File: src/rtl/ksa_pkg.sv
// ---------------------------------------------------------------------------
// ksa_pkg
// Shared types and constants for the RC4 key-scheduling block.
//   ksa_state_t    : FSM state encoding used by ksa
//   KSA_DATA_WIDTH : default S word / address width
//   KSA_KEY_BYTES  : default secret key length in bytes
//   S_LAST         : highest S index for the default width (last iteration)
//   key_byte_t     : one byte of the secret key
//   key_idx_width  : width of the key byte index counter for a given key length
// ---------------------------------------------------------------------------
package ksa_pkg;

  localparam int KSA_DATA_WIDTH = 8;
  localparam int KSA_KEY_BYTES  = 3;
  localparam int S_LAST         = (1 << KSA_DATA_WIDTH) - 1;

  typedef logic [7:0] key_byte_t;

  typedef enum logic [3:0] {
    IDLE,
    RD_I,
    WT_I,
    CALC_J,
    RD_J,
    WT_J,
    WR_I,
    WR_J,
    DONE
  } ksa_state_t;

  // A single-byte key still needs a 1-bit index register.
  function automatic int key_idx_width(input int n);
    return (n > 1) ? $clog2(n) : 1;
  endfunction

endpackage

File: src/rtl/key_byte_sel.sv
// ---------------------------------------------------------------------------
// key_byte_sel
// Selects one byte of the secret key by index. Byte 0 is the most significant
// byte of secret_key (big-endian order), matching the usual RC4 key layout.
//   secret_key : in  8*KEY_BYTES  full key
//   k          : in  K_W          byte index, 0..KEY_BYTES-1
//   key_byte   : out 8            selected byte (0 for an out-of-range index)
// Purely combinational.
// ---------------------------------------------------------------------------
module key_byte_sel
  import ksa_pkg::*;
#(
  parameter int KEY_BYTES = KSA_KEY_BYTES,
  parameter int K_W       = key_idx_width(KSA_KEY_BYTES)
) (
  input  logic [8*KEY_BYTES-1:0] secret_key,
  input  logic [K_W-1:0]         k,
  output key_byte_t              key_byte
);

  key_byte_t key_bytes [KEY_BYTES];

  genvar gi;
  generate
    for (gi = 0; gi < KEY_BYTES; gi++) begin : g_split
      // Byte gi sits gi bytes down from the top of the key vector.
      assign key_bytes[gi] = secret_key[8*(KEY_BYTES-gi)-1 -: 8];
    end
  endgenerate

  always_comb begin
    key_byte = '0;
    for (int b = 0; b < KEY_BYTES; b++) begin
      if (k == K_W'(b)) begin
        key_byte = key_bytes[b];
      end
    end
  end

endmodule

File: src/rtl/ksa.sv
// ---------------------------------------------------------------------------
// ksa
// RC4 key-scheduling stage. Assumes S[a]=a has already been written to the
// external single-port S memory. For i = 0..2^DATA_WIDTH-1 it computes
//   j = j + S[i] + key[i mod KEY_BYTES]   (mod 2^DATA_WIDTH)
// and swaps S[i] and S[j], then raises finish and stays done until reset.
//
// Ports
//   clk        : in  1             rising-edge clock
//   rst_n      : in  1             asynchronous active-low reset
//   start      : in  1             level, only looked at while idle
//   secret_key : in  8*KEY_BYTES   held stable from start until finish
//   address    : out DATA_WIDTH    S memory address
//   data       : out DATA_WIDTH    S memory write data (0 unless writing)
//   q          : in  DATA_WIDTH    S memory read data, one cycle after address
//   wren       : out 1             S memory write enable
//   finish     : out 1             sticky done flag
//
// Optional feature macro: KSA_SWAP_SKIP_EN
//   When defined, an iteration with j == i skips both writes and returns to
//   the next read straight from WT_J (5 cycles instead of 7). Without it every
//   iteration takes 7 cycles and always writes, so a run is 1792 cycles.
//
// All outputs are registered: each transition loads the address/data/wren
// values that belong to the state being entered, so they are valid for the
// whole cycle the FSM spends in that state.
// ---------------------------------------------------------------------------
module ksa
  import ksa_pkg::*;
#(
  parameter int DATA_WIDTH = KSA_DATA_WIDTH,
  parameter int KEY_BYTES  = KSA_KEY_BYTES
) (
  input  logic                    clk,
  input  logic                    rst_n,
  input  logic                    start,
  input  logic [8*KEY_BYTES-1:0]  secret_key,
  output logic [DATA_WIDTH-1:0]   address,
  output logic [DATA_WIDTH-1:0]   data,
  input  logic [DATA_WIDTH-1:0]   q,
  output logic                    wren,
  output logic                    finish
);

  localparam int                  K_W    = key_idx_width(KEY_BYTES);
  localparam logic [DATA_WIDTH-1:0] I_LAST = '1;
  localparam logic [K_W-1:0]      K_LAST = K_W'(KEY_BYTES - 1);

  ksa_state_t              state_reg;
  logic [DATA_WIDTH-1:0]   i_reg;
  logic [DATA_WIDTH-1:0]   j_reg;
  logic [K_W-1:0]          k_reg;
  logic [DATA_WIDTH-1:0]   si_reg;
  logic [DATA_WIDTH-1:0]   sj_reg;

  logic [DATA_WIDTH-1:0]   address_reg;
  logic [DATA_WIDTH-1:0]   data_reg;
  logic                    wren_reg;
  logic                    finish_reg;

  key_byte_t               key_byte;
  logic [DATA_WIDTH-1:0]   j_next;
  logic [DATA_WIDTH-1:0]   i_next;
  logic [K_W-1:0]          k_next;
  logic                    last_iter;

  key_byte_sel #(
    .KEY_BYTES (KEY_BYTES),
    .K_W       (K_W)
  ) u_key_byte_sel (
    .secret_key (secret_key),
    .k          (k_reg),
    .key_byte   (key_byte)
  );

  // Natural wrap of the DATA_WIDTH-bit sum gives the mod 2^DATA_WIDTH.
  assign j_next    = j_reg + si_reg + DATA_WIDTH'(key_byte);
  assign i_next    = i_reg + DATA_WIDTH'(1);
  // Key index is a wrap counter that tracks i mod KEY_BYTES without a divider.
  assign k_next    = (k_reg == K_LAST) ? '0 : k_reg + K_W'(1);
  assign last_iter = (i_reg == I_LAST);

  always_ff @(posedge clk or negedge rst_n) begin
    if (!rst_n) begin
      state_reg   <= IDLE;
      i_reg       <= '0;
      j_reg       <= '0;
      k_reg       <= '0;
      si_reg      <= '0;
      sj_reg      <= '0;
      address_reg <= '0;
      data_reg    <= '0;
      wren_reg    <= 1'b0;
      finish_reg  <= 1'b0;
    end else begin
      // Only the two write states drive data/wren; everything else is quiet.
      wren_reg <= 1'b0;
      data_reg <= '0;

      case (state_reg)
        IDLE: begin
          address_reg <= '0;
          if (start) begin
            state_reg   <= RD_I;
            address_reg <= i_reg;
          end
        end

        RD_I: begin
          state_reg   <= WT_I;
          address_reg <= i_reg;
        end

        WT_I: begin
          // q now holds S[i] for the address presented in RD_I.
          si_reg      <= q;
          state_reg   <= CALC_J;
          address_reg <= i_reg;
        end

        CALC_J: begin
          j_reg       <= j_next;
          state_reg   <= RD_J;
          address_reg <= j_next;
        end

        RD_J: begin
          state_reg   <= WT_J;
          address_reg <= j_reg;
        end

        WT_J: begin
          sj_reg <= q;
`ifdef KSA_SWAP_SKIP_EN
          if (j_reg == i_reg) begin
            // Self-swap leaves S unchanged: skip both writes and advance.
            if (last_iter) begin
              state_reg   <= DONE;
              address_reg <= '0;
              finish_reg  <= 1'b1;
            end else begin
              i_reg       <= i_next;
              k_reg       <= k_next;
              state_reg   <= RD_I;
              address_reg <= i_next;
            end
          end else begin
            state_reg   <= WR_I;
            address_reg <= i_reg;
            data_reg    <= q;
            wren_reg    <= 1'b1;
          end
`else
          // S[j] goes straight from q into the write data for WR_I.
          state_reg   <= WR_I;
          address_reg <= i_reg;
          data_reg    <= q;
          wren_reg    <= 1'b1;
`endif
        end

        WR_I: begin
          state_reg   <= WR_J;
          address_reg <= j_reg;
          data_reg    <= si_reg;
          wren_reg    <= 1'b1;
        end

        WR_J: begin
          // i stops at its last value; it never wraps back to 0 inside a run.
          if (last_iter) begin
            state_reg   <= DONE;
            address_reg <= '0;
            finish_reg  <= 1'b1;
          end else begin
            i_reg       <= i_next;
            k_reg       <= k_next;
            state_reg   <= RD_I;
            address_reg <= i_next;
          end
        end

        DONE: begin
          // Terminal until reset; start is ignored here.
          address_reg <= '0;
          finish_reg  <= 1'b1;
        end

        default: begin
          state_reg   <= IDLE;
          address_reg <= '0;
        end
      endcase
    end
  end

  assign address = address_reg;
  assign data    = data_reg;
  assign wren    = wren_reg;
  assign finish  = finish_reg;

endmodule

File: config.mk
export PLATFORM = ihp-sg13g2
export DESIGN_NAME = ksa
export DESIGN_NICKNAME = d
export VERILOG_FILES = /design/src/rtl/ksa_pkg.sv /design/src/rtl/key_byte_sel.sv /design/src/rtl/ksa.sv
export SDC_FILE = /design/constraint.sdc
export NUM_CORES = 1
export LEC_CHECK = 0
export BUFFER_PORTS_ARGS = -buffer_cell sg13g2_buf_4
export CAP_MARGIN = 20
export CORE_MARGIN = 22
export CORE_UTILIZATION = 55
export DETAILED_ROUTE_END_ITERATION = 10
export HOLD_SLACK_MARGIN = 0.15
export PLACE_DENSITY_LB_ADDON = 0.05
export SETUP_SLACK_MARGIN = 0.4
export SYNTH_ARGS = -nofsm -noshare
export SYNTH_HDL_FRONTEND = slang
export SYNTH_SLANG_ARGS = --single-unit
File: constraint.sdc
create_clock -name clk -period 5.4 [get_ports clk]
set_input_delay 0.54 -clock clk [delete_from_list [all_inputs] [get_ports clk]]
set_output_delay 0.54 -clock clk [all_outputs]
set_load 0.01 [all_outputs]
==> metrics.md, run 1 <==
| Metric | Value |
|---|---|
| FF-to-FF Start | k_reg[1] |
| Share of cells above drive strength 1 | 0.170 |
| Routability cong. | between 0.4 and 0.5 |
| Post-Syn Nets | roughly 360 |
| Hpwl dp | between 8 and 9 mm |
| Antenna viol nets, final | 0 |
| Cell mode on critical path | mux2_1 |
| Setup crit start kind | flop |
| Setup-failing EPs final | 0 |
| Cts hold-fix bufs | 0 |
| Commonest non-fill, non-tap cells in the layout | buf_4 (61), dfrbpq_1 (48), nor2_1 (46) |
| Post-CTS setup buffer count | 0 |
| Worst Path Required | around 5500 ps |
| First-pass GRT wire length | around 16 mm |
| Worst slew pin tran | 365 ps |
| Well Taps | 0 |
| Worst skew pair latency | between 200 and 250 ps |
| Ant diodes | 0 |
| Fin. max-slew vios | 0 |
| Worst slew margin | 0.854 |
| Commonest non-fill, non-tap cell in the layout | buf_4 |
| Ys Warns | 1 |
| Syn Area/Cell | 16.0 µm² |
| Post-Synthesis Cells | roughly 320 |
| Max stage delay on crit path | between 300 and 400 ps |
| Highest clock rate | 370 MHz |
| Reg2reg end | j_reg[7] |
| Die H | approximately 140 µm |
| Die W | about 140 µm |
| Crit share post-route | 0.500 |
| Die ar. | 19800 µm² |
| Register bit count reported by yosys | 48 |
| Final hold vios | 0 |
| Post-CTS resize count | 0 |
| Number of antenna violations at the first check in global routing | 0 |
| R2R setup slack | 2700 ps |
| Seq/Total Area, Yosys | 0.458 |
| Predominant post-synthesis flop cell | dfrbpq_1 |
| Vias per std cell | between 6 and 7 |
| Grt ovf | 0 |
| Syn Std Cell Area | just over 5000 µm² |
| Top Family by Delay on Critical Path | multiplexers |
| Crit path DAT | 2820 ps |
| CP max FO | 8 |
| Pin count of the biggest net entering global routing | 9 |
| Max-fanout violation count | 0 |
| TritonCTS buffer count | 9 |
| Max-Cap Viols | 0 |
| CP max-delay cell | a221oi_1 |
| Site row count | 25 |
| CP cell instances | buf_1, mux2_1, mux2_1, xnor2_1, a21oi_1, nor3_1, nor4_2, nand2_2, a221oi_1, mux2_1, and4_1, mux2_1, xnor2_1 |
| Hold path cells | 1 |
| Clk slew on worst S/H paths | approximately 50 ps |
| CP bufs+invs | 1 |
| Setup TNS | 0 ps |
| Placed cell area | 5910 µm² |
| Hold Path Origin | state_reg[3] |
| Buffers on Ports | 52 |
| Worst Skew | between 6 and 7 ps |
| Nets | ~430 |
| Sink of the worst hold path | state_reg[2] |
| # DRC | 0 |
| Design area | 6050 µm² |
| Root Driver | buf_4 |
| Metal3 Usage GRT | 0.108 |
| Longest Clk Path Bufs | 2 |
| Worst Reg-to-Reg Cells | 13 |
| Final Routed Wirelength | slightly below 10 mm |
| Metal4 usage | 0 |
| Vias in the first global route | between 2000 and 3000 |
| Initial Util | 0.564 |
| Worst setup path class | flop to flop |
| Hold crit path type | flop to flop |
| CTS tree | built |
| P&R area growth vs syn | 17.6% |
| Clk sinks | between 40 and 50 |
| Core Region | around 9100 µm² |
| Yosys cell types | 30 |
| DRT iter0 DRCs | between 100 and 150 |
| GRT busiest layer | Metal2 |
| TritonRoute pass-1 iters | 4 |
| Status | finished, final reports clean |
| Htree depth | 3 |
| GRT Total Usage | 0.0713 |
| Fin crit period | about 2700 ps |
| Routed WL per cell | about 26 µm |
| Fill count | roughly 470 |
| Grt Metal2 use | 0.187 |
| Unrepaired setup endpoints after global routing | false |
| Detailed-route via count | roughly 2400 |
| Crit path capture type | flop |
| I/O pin cnt | 53 |
[area by class of cell]
| class | count | area (µm²) | share of cell area |
|---|---|---|---|
| Multi-Input combinational cell | 247 | 2610 | 0.431 |
| Inverter | 17 | 94.3 | 0.0156 |
| Timing Repair Buffer | 67 | 864 | 0.143 |
| Clock buffer | 9 | 131 | 0.0216 |
| Sequential cell | 48 | 2350 | 0.389 |
[how the worst max path moves through the flow]
stage / slack [ps] / to / cells past startpoint / start
finish: 2700 / j_reg[7] / 13 / k_reg[1]
global route: 2420 / j_reg[7] / 13 / k_reg[1]
CTS: 2710 / j_reg[7] / 13 / k_reg[1]
detailed placement: 2640 / j_reg[7] / 13 / secret_key[17]
global placement: 2730 / j_reg[7] / 13 / secret_key[17]
floorplan: 2910 / j_reg[7] / 12 / secret_key[17]
[metal layers]
layer	wire, µm	vias to the layer above
Metal5	0	-
Metal4	173	0
Metal3	4170	42
Metal2	5570	1107
Metal1	-	1284
[metrics by stage]
stage | hold WS (ps) | setup slack (ps) | cells | utilization
finish | 314 | 2700 | 388 | 0.663
global route | 333 | 2420 | 388 | 0.663
floorplan | 269 | 2910 | 321 | -
CTS | 316 | 2710 | 388 | 0.663
global placement | 300 | 2730 | 379 | 0.649
detailed placement | 299 | 2640 | 379 | 0.649
[Yosys cell counts, types with 10 or more instances]
cell type,number,share of area
a21oi_1,24,0.042
a22oi_1,16,0.034
dfrbpq_1,48,0.46
inv_1,16,0.017
mux2_1,19,0.067
nand2_1,22,0.031
nor2_1,46,0.065
o21ai_1,30,0.053
xnor2_1,23,0.065
xor2_1,10,0.028
[logic make-up after synthesis]
| group | after synthesis | synth area share |
|---|---|---|
| muxes | 20 | 0.0710 |
| and+or+nand+nor | 112 | 0.181 |
| DFF | 48 | 0.458 |
| buffers and inverters | 26 | 0.0357 |
| AOI/OAI and AO/OA | 82 | 0.162 |
| xor gates and xnor gates | 33 | 0.0932 |
Power of run 1 is left out: the tool's default activity adds up to more than one toggle a clock period on the data nets, which glitch-free logic cannot reach.
==> inputs of run 2 (changes only) <==
- CORE_UTILIZATION: 55 -> 51
- clock period: 5.4 -> 2.3 ns (I/O delays scaled with it)
==> run 2 against run 1 <==
Core utilization decreased by 0.26 points; worst hold slack got worse by 120 ps; first-iteration DRC count fell by 10%; design area increased by 7.2%; critical endpoint is now address[7].
==> metrics.md, run 2 (same netlist as run 1, synthesis figures left out) <==
| Metric | Value |
|---|---|
| Die W | 144 µm (+2.6%) |
| Clk slew on worst S/H paths | 50 ps (about the same) |
| Highest clock rate | 448 MHz (+21%) |
| TritonCTS buffer count | 9 (unchanged) |
| Pin count of the biggest net entering global routing | 9 (unchanged) |
| Setup crit start kind | flop |
| Worst skew pair latency | 230 ps (about the same) |
| Site row count | 26 (+4.0%) |
| I/O pin cnt | 53 (unchanged) |
| Share of cells above drive strength 1 | 0.203 (+0.0331) |
| GRT Total Usage | 0.0684 (-0.00294) |
| Vias per std cell | 6.04 (-3.6%) |
| First-pass GRT wire length | 16.5 mm (+4.1%) |
| Crit share post-route | 0.970 (+0.470) |
| Number of antenna violations at the first check in global routing | 0 (unchanged) |
| Fill count | 491 (+4.2%) |
| Commonest non-fill, non-tap cells in the layout | buf_4 (61), buf_1 (51), dfrbpq_1 (47) |
| Detailed-route via count | 2617 (+7.6%) |
| Final hold vios | 0 (unchanged) |
| Hold crit path type | primary input to flop |
| Metal4 usage | 0 (unchanged) |
| Routed WL per cell | 24.2 µm (-5.3%) |
| CTS tree | built |
| Well Taps | 0 (unchanged) |
| Grt ovf | 0 (unchanged) |
| Die ar. | 20800 µm² (+5.4%) |
| Vias in the first global route | 2623 (+4.9%) |
| Worst Skew | 7.36 ps (+1.32 ps) |
| Unrepaired setup endpoints after global routing | true |
| CP max FO | 8 (unchanged) |
| Clk sinks | 48 (unchanged) |
| Max-Cap Viols | 0 (unchanged) |
| TritonRoute pass-1 iters | 4 (unchanged) |
| Status | finished, final reports clean |
| Worst slew margin | 0.874 (+0.0200) |
| Buffers on Ports | 52 (unchanged) |
| Longest Clk Path Bufs | 2 (unchanged) |
| Nets | 463 (+8.9%) |
| Grt Metal2 use | 0.179 (-0.00863) |
| Commonest non-fill, non-tap cell in the layout | buf_4 |
| # DRC | 0 (unchanged) |
| Setup-failing EPs final | 0 (unchanged) |
| DRT iter0 DRCs | 133 (-10%) |
| Worst Path Required | 2400 ps (-3110 ps) |
| Worst setup path class | flop to flop |
| Crit path capture type | flop |
| Fin crit period | 2230 ps (-470 ps) |
| Antenna viol nets, final | 0 (unchanged) |
| Ant diodes | 0 (unchanged) |
| Root Driver | buf_4 |
| Hpwl dp | 8.01 mm (-1.5%) |
| Core Region | 9810 µm² (+7.6%) |
| Crit path DAT | 2330 ps (-490 ps) |
| Initial Util | 0.524 (-0.0399) |
| Die H | 144 µm (+2.6%) |
| Routability cong. | 0.516 (+4.6%) |
| Worst slew pin tran | 315 ps (-50.2 ps) |
| Fin. max-slew vios | 0 (unchanged) |
| Final Routed Wirelength | 10.5 mm (+5.7%) |
| P&R area growth vs syn | 26.1% |
| Metal3 Usage GRT | 0.104 (-0.00390) |
| Max-fanout violation count | 0 (unchanged) |
| GRT busiest layer | Metal2 |
| Htree depth | 3 (unchanged) |
| Setup TNS | 0 ps (unchanged) |
==> run 2: changes by cell type in the layout (fill, tap and decap cells not counted), sizes merged <==
cell	delta
buf	+45
==> run 2: worst max-delay path: stages, from the launching register on <==
cell	delay, ps
dfrbpq_2	240
mux2_1	180
mux2_1	140
xnor2_1	120
buf_2	120
nor4_2	130
nor4_2	70
nor4_2	200
o21ai_1	110
a221oi_1	160
buf_2	130
mux2_1	160
and4_1	100
buf_1	80
xnor2_1	100
o21ai_1	80
==> run 2: metal layers <==
metal | vias to the layer above | wire length [µm]
Metal4 | 0 | 274
Metal3 | 72 | 4230
Metal5 | - | 0
Metal2 | 1171 | 5980
Metal1 | 1374 | -
==> run 2: timing repair <==
item | 4_1_cts | 5_1_grt
pin swaps | 14 | 10
hold buffers | 0 | 0
resized for setup | 9 | 10
endpoints found under the setup margin | 6 | 10
setup buffers | 22 | 9
==> run 2: stage by stage <==
| step | hold WS, ps | setup WS (ps) | cell area [µm²] | std cells | utilization |
|---|---|---|---|---|---|
| 6_report | 197 | 68.1 | 6480 | 433 | 0.661 |
| 5_1_grt | 172 | -87.2 | 6480 | 433 | 0.661 |
| 4_1_cts | 183 | 139 | 6370 | 424 | 0.649 |
| 3_5_place_dp | 295 | -12.7 | 5970 | 386 | 0.608 |
| 3_3_place_gp | 289 | 87.6 | 5970 | 386 | 0.608 |
| 2_1_floorplan | 269 | 87.9 | 5140 | 321 | - |
==> run 2: cell type report <==
cell class | instances | area, µm² | area share
clock buffers | 16 | 181 | 0.0280
inverters | 17 | 94.3 | 0.0146
flip-flops and latches | 48 | 2350 | 0.363
multi-input cells | 247 | 2680 | 0.414
repair buffers | 105 | 1170 | 0.181
==> run 2: path summary, 6_finish.rpt <==
| path | startpoint | to | slack (ps) | depth (start not counted) |
|---|---|---|---|---|
| max reg2reg | k_reg[1] | address[7] | 70 | 15 |
| min | q[3] | si_reg[3] | 200 | 2 |
| max | k_reg[1] | address[7] | 70 | 15 |
| min in group asynchronous | rst_n | j_reg[0] | 230 | 1 |
| min reg2reg | j_reg[0] | j_reg[0] | 310 | 1 |
| max in group asynchronous | rst_n | address[6] | 1550 | 3 |
Power of run 2 is left out for the same reason.
